[src/rtl/img_loader_144.sv]
// img_loader_144 -- byte-serial pixel packer feeding the 144-64-10 network.
// Collects N_PIX pixels into the flat image bus, pulses valid_top for one
// cycle, holds the image until ready_top, then latches the prediction.
//
// Ports:
//   clk, rst          : clock, synchronous active-high reset
//   pix_in/_valid/_sof: pixel stream in (sof marks pixel 0 of a new frame)
//   pix_ready         : high in FILL only (decoded from registered state)
//   img_source        : packed image, pixel k at [k*PIX_W +: PIX_W]
//   valid_top         : one-cycle start pulse to the network
//   ready_top, number : network done pulse and its prediction
//   result/_valid     : registered prediction and one-cycle update pulse
//   frame_cnt         : completed frames, wraps at 16 bits
module img_loader_144 #(
  parameter int N_PIX = 144,
  parameter int PIX_W = 8
) (
  input  logic                   clk,
  input  logic                   rst,
  input  logic [PIX_W-1:0]       pix_in,
  input  logic                   pix_valid,
  input  logic                   pix_sof,
  output logic                   pix_ready,
  output logic [N_PIX*PIX_W-1:0] img_source,
  output logic                   valid_top,
  input  logic                   ready_top,
  input  logic [31:0]            number,
  output logic [31:0]            result,
  output logic                   result_valid,
  output logic [15:0]            frame_cnt
);

  typedef enum logic [1:0] {
    S_FILL   = 2'd0,
    S_LAUNCH = 2'd1,
    S_WAIT   = 2'd2
  } state_e;

  localparam logic [7:0] LAST_IDX = 8'(N_PIX - 1);

  state_e                   state_q, state_d;
  logic [7:0]               idx_q, idx_d;
  logic [N_PIX*PIX_W-1:0]   img_q;
  logic [31:0]              result_q, result_d;
  logic                     result_valid_q, result_valid_d;
  logic [15:0]              frame_cnt_q, frame_cnt_d;

  logic                     wr_en;
  logic [7:0]               wr_slot;

  // Next-state logic. An sof pixel restarts the frame at slot 0; the
  // abandoned partial frame is simply overwritten by later pixels.
  always_comb begin
    state_d        = state_q;
    idx_d          = idx_q;
    result_d       = result_q;
    result_valid_d = 1'b0;
    frame_cnt_d    = frame_cnt_q;
    wr_en          = 1'b0;
    wr_slot        = pix_sof ? 8'd0 : idx_q;

    case (state_q)
      S_FILL: begin
        if (pix_valid) begin
          wr_en = 1'b1;
          if (wr_slot == LAST_IDX) begin
            idx_d   = 8'd0;
            state_d = S_LAUNCH;
          end else begin
            idx_d = wr_slot + 8'd1;
          end
        end
      end
      S_LAUNCH: begin
        state_d = S_WAIT;
      end
      S_WAIT: begin
        if (ready_top) begin
          result_d       = number;
          result_valid_d = 1'b1;
          frame_cnt_d    = frame_cnt_q + 16'd1;
          state_d        = S_FILL;
        end
      end
      default: begin
        state_d = S_FILL;
      end
    endcase
  end

  always_ff @(posedge clk) begin
    if (rst) begin
      state_q        <= S_FILL;
      idx_q          <= 8'd0;
      result_q       <= 32'd0;
      result_valid_q <= 1'b0;
      frame_cnt_q    <= 16'd0;
    end else begin
      state_q        <= state_d;
      idx_q          <= idx_d;
      result_q       <= result_d;
      result_valid_q <= result_valid_d;
      frame_cnt_q    <= frame_cnt_d;
    end
  end

  // Image buffer: only accepted FILL pixels write, so the image is frozen
  // through LAUNCH and WAIT while the network reads it.
  always_ff @(posedge clk) begin
    if (rst) begin
      img_q <= '0;
    end else if (wr_en) begin
      img_q[int'(wr_slot)*PIX_W +: PIX_W] <= pix_in;
    end
  end

  assign pix_ready    = (state_q == S_FILL);
  assign valid_top    = (state_q == S_LAUNCH);
  assign img_source   = img_q;
  assign result       = result_q;
  assign result_valid = result_valid_q;
  assign frame_cnt    = frame_cnt_q;

endmodule

[config.mk]
export PLATFORM = asap7
export DESIGN_NAME = img_loader_144
export DESIGN_NICKNAME = d
export VERILOG_FILES = /design/src/rtl/img_loader_144.sv
export SDC_FILE = /design/constraint.sdc
export NUM_CORES = 2
export LEC_CHECK = 0
export ABC_CLOCK_PERIOD_IN_PS = 350
export BUFFER_PORTS_ARGS = -buffer_cell BUFx4_ASAP7_75t_R
export CORE_MARGIN = 2.5
export CORE_UTILIZATION = 25
export CORNER = BC
export DETAILED_ROUTE_END_ITERATION = 10
export PLACE_DENSITY_LB_ADDON = 0.3
export RECOVER_POWER = 50
export SLEW_MARGIN = 20
export SYNTH_ARGS = -nofsm -noshare
export SYNTH_HDL_FRONTEND = slang
export SYNTH_SLANG_ARGS = --single-unit
[constraint.sdc]
# times in ps, capacitances in fF
create_clock -name clk -period 350 [get_ports clk]
set_clock_uncertainty 5 [all_clocks]
set_input_delay 0 -clock clk [delete_from_list [all_inputs] [get_ports clk]]
set_output_delay 0 -clock clk [all_outputs]
set_load 0.5 [all_outputs]
Word-level counts from Yosys, hierarchy flattened
Cells that the tools add are included.

Bits in writable memories: 0. Register bits: 1211. Output and inout port bits: 1203. Logic and storage cells: 33. Latch bits: 0. Bits in read-only memories: 0. Memories kept: 0.

Reduce and logical (&&, ||, !) cells: 5. Add/subtract/negate cells: 3. Mux-type cells: 10. Shift operators: 2. Bitwise logic cells: 1. Multipliers: 0. Equality and inequality tests: 6. $lt $le $gt $ge: 0. Div/mod/pow operators: 0.

Operators by type and width (number): $bwmux W1152 (1); $shift A8 B33 Y1152 const A (1); $shiftx A8 B33 Y1152 (1); $neg A11 Y33 (1); $add A16 B1 Y16 const B (1); $mux W8 (2); $add A8 B1 Y8 const B (1); $eq A8 B8 Y1 const B (1); $mux W2 (3); $pmux W2 S3 (1); $ne A2 B2 Y1 const B (2); $reduce_and A2 Y1 (2); $mux W1 (3); $reduce_and A3 Y1 (1); $eq A2 B1 Y1 const B (1); $eq A2 B2 Y1 const B (1); $logic_not A2 Y1 (1); $ne A2 B1 Y1 const B (1); $reduce_or A2 Y1 (1); $not A1 Y1 (1).

Logic depth before layout (Yosys ltp)
Word-level depth: 5. Depth in mapped cells: 10. Gate-level depth less buffers: 5.

Worst setup path before layout
Ideal clock, no wire load.

Path type: register to register. Start: register idx_q[4]. End: register img_q[1040] (netlist: img_source[1040]). Cell stages (with the launch flop): 9. Library setup time: 15.1 ps. Slack: 91.5 ps. Data required time: 329.9 ps. Arrival time: 238.4 ps. Buffers on the path: 3. Path through: DFFHQNx1 BUFx4f AND5x2 NOR3x2 OA211x2 BUFx2 BUFx2 NAND2x1 OA21x2.

Cells in the longest elaborated chain, start to end: 4.

RTL lines: start, declared (line 42) `logic [7:0] idx_q, idx_d;`; start signal, assigned (line 100) `idx_q <= idx_d;`; $mux W8 (*) (line 60) `wr_slot = pix_sof ? 8'd0 : idx_q;`; $neg A11 Y33 (*) (line 113) `img_q[int'(wr_slot)*PIX_W +: PIX_W] <= pix_in;`; $shiftx A8 B33 Y1152 or $shift A8 B33 Y1152 (tied branches) (line 113); $bwmux W1152 (*) (line 113); end signal, assigned by index (line 113); end, declared (line 43) `logic [N_PIX*PIX_W-1:0] img_q;`.

Every way passes the cells marked *; elsewhere a longest branch is shown, timed or not. A chain may end at the register's enable or synchronous reset.

Final worst setup path
Start: register idx_q[5]. End: register img_q[571] (netlist: img_source[571]).

The elaborated chain is that of the path after synthesis.

==> impl_metrics.ini <==
[status]
status = finished, final reports clean

[power_and_ir_drop]
cellPowerDensity_nw_per_um2 = 10890
p_leak_nw = 710.3
swShare = 0.2276
power_switching_mw = 2.586
ir_drop_v = 0.006519
intPower_mw = 8.776
clock_power_share = 0.484
seqPwrFrac = 0.459
pwr-share-comb = 0.056
finalPower_mw = 11.36

[sta]
hold_viol_final = 0
grt_setup_unrepaired = no
clock.fmax_mhz = 2858
min_period_over_period = 0.9998
finalWorstSetupSlack_ps = 0.07785
worst-slew-pin-transition_ps = 300.5
fin_tns_setup_ps = 0
drv_slew = 0
slew_headroom = 0.06097
layout_min_cycle_time_ps = 349.9
setup_violations = 0

[worst_setup_path]
critPathCapture = img_source[571]
rrSetupSlack_ps = 0.08
crit_slowest_cell = DFFHQNx1
worst-path-max-fanout = 48
required_ps = 435
critical_path_class = reg -> reg
ff2ff_path_depth = 6
crit_path_start = idx_q[5]
critPathLaunchType = flop
worst_ep_arrival_time_ps = 435
slowest_delay_ps = 60
r2r_end = img_source[571]
cp-end-kind = flop
path_cells = INVx1 > OR3x2 > AO221x2 > BUFx6f > OA211x2 > OR2x2
rr_startpoint = idx_q[5]

[placement]
dpl.hpwl_um = 32160
portBuffers = 1247
gp_congestion = 0.6024
pre_cts_ws_ps = 27.80
dpl_cell_area_um2 = 974.5

[routing]
drtAntennaViolNets = 0
drc = 0
viasPerCell = 8.458
routedWlPerCell_um = 4.656
firstDrtPassIters = 6
drtIter0Drc = 1652
drt_wl_total_um = 41780
num_vias = 75900

[clock_network]
clk_pin_slew_ps = 15
clockBufferDepth = 4
cts_sinks = 1211
cts_root_buf = BUFx16f
cts_made_buffers = 76
cts_tree = built
h-tree-depth = 3
clk_latency_ps = 97

[layout]
design_area_um2 = 1043
area_growth_pct = 22.65
final_core_util = 0.3085
drive_gt1_frac = 0.3174
antenna_cells = 0
nets = 8320

[die]
dieArea_um2 = 4011
start_util = 0.2515
die_w_um = 63.34
design.core.area_um2 = 3382
die_h_um = 63.34
io_pins = 1248
rows = 215

[synthesis]
avgSynthCellArea_um2 = 0.1215
syn_nets = 7050
synth_comb_area_leader = simple AND/OR/NAND/NOR gates
yosysWarningCount = 1
synth.distinct_cells = 41
yosysMostFrequentCell = INVx1
synth_compound_area_frac = 0.2252
synth.cell_area_um2 = 850.8
synth_xor_area_frac = 0.002262
synthAdderAreaFrac = 0
synth-main-ff-cell = DFFHQNx1
synth_area_leaders = DFFHQNx1 (42%), AO21x1 (8.5%), INVx1 (6.4%)
yosys_register_bits = 1211
synth_top_area_share = 0.4151
synth_cells = 7005
synthArstFlopShare = 0
yosysTopAreaCell = DFFHQNx1
synthSimpleGateAreaFrac = 0.2323
yosysSeqAreaShare = 0.4151
yosys-top-cells-count = INVx1 (1252), DFFHQNx1 (1211), AO21x1 (823)

[hold_path]
min_path_cells = 8
hp-class = in -> reg

[global_route]
track_usage = 0.1178
grt_max_degree = 103
grt-ovfl-total = 0
grt_pass1_wl_um = 54070
grt_pass1_vias = 64310

[job]
cap_violations = 0
==> power by group through the flow <==
stage | clock (mW) | sequential, mW | combinational, mW
2_1_floorplan | 0 | 5.40 | 0.422
3_3_place_gp | 0 | 5.40 | 0.562
3_5_place_dp | 0 | 5.40 | 0.564
4_1_cts | 5.52 | 5.23 | 0.630
5_1_grt | 5.66 | 5.21 | 0.660
6_report | 5.50 | 5.22 | 0.641
==> sequential cells by signal, indices dropped and copies added (netlist names) <==
| name | flops |
|---|---|
| idx_q | 8 |
| result_valid | 1 |
| result | 32 |
| img_source | 1152 |
| state_q | 2 |
| frame_cnt | 16 |
==> per-layer routing <==
metal	share of wire	wire length, um	vias up	global-route usage
M1	-	-	26280	-
M2	0.36	15200	42550	0.2509
M3	0.46	19020	6036	0.2291
M4	0.13	5507	1025	0.06221
M5	0.048	2014	12	0.03362
M6	0.00089	37	0	0.0008798
M7	0	0	-	0
==> through the flow <==
stage / instances / hold slack (ps)
floorplan: 7005 / 6.076
global placement: 8490 / 22.91
detailed placement: 8490 / 23.00
CTS: 8964 / 0.1795
global route: 8974 / 11.06
finish: 8974 / 17.02
==> worst max-delay path, delay by kind of cell (launching register included) <==
family	cells	cell delay, ps
AOI/OAI and AO/OA	2	86
and+or+nand+nor	2	73
DFF	1	60
buffers and inverters	2	66
==> worst min path at each step <==
stage / from / to / slack [ps]
final: rst / img_source[499] / 17
after CTS: number[5] / result[5] / 0.2
after floorplan: number[0] / result[0] / 6
after global placement: number[19] / result[19] / 23
after detailed placement: number[3] / result[3] / 23
after global routing: rst / img_source[495] / 11
==> placed cells by master, fill, tap and decap left out, drive strengths merged, types with 78 or more instances in the layout <==
master	n
OA211	184
AO21	823
AND4	453
AOI21	208
OR5	95
DFFHQN	1211
AND3	177
INV	1262
OA21	148
BUF	1996
OAI22	98
NOR2	512
OR3	137
AND2	107
NAND2	148
OAI21	85
AO32	105
AND5	78
OR4	238
OR2	117
==> cells by family after synthesis <==
group | Yosys count
AND/OR/NAND/NOR | 2071
flip-flops | 1211
AO/OA/AOI/OAI | 1770
buffers and inverters | 1941
XOR/XNOR | 12
==> final cells by class <==
cell class	instances	area (um^2)
Sequential cell	1211	353.2
Multi-Input combinational cell	3853	391.8
Tap cell	647	18.87
Clock buffer	115	39.61
Clock inverter	15	2.624
Fill cell	15510	2339
Timing Repair Buffer	1881	182.6
Inverter	1252	54.76
==> what timing repair did <==
action | 4_1_cts | 5_1_grt
endpoints found under the hold margin | 903 | 0
setup buffers | 0 | 7
gates resized for setup | 0 | 5
endpoints found under the setup margin | 0 | 29
hold buffers | 344 | 0
Note: power is estimated with default switching activity, not from simulation.
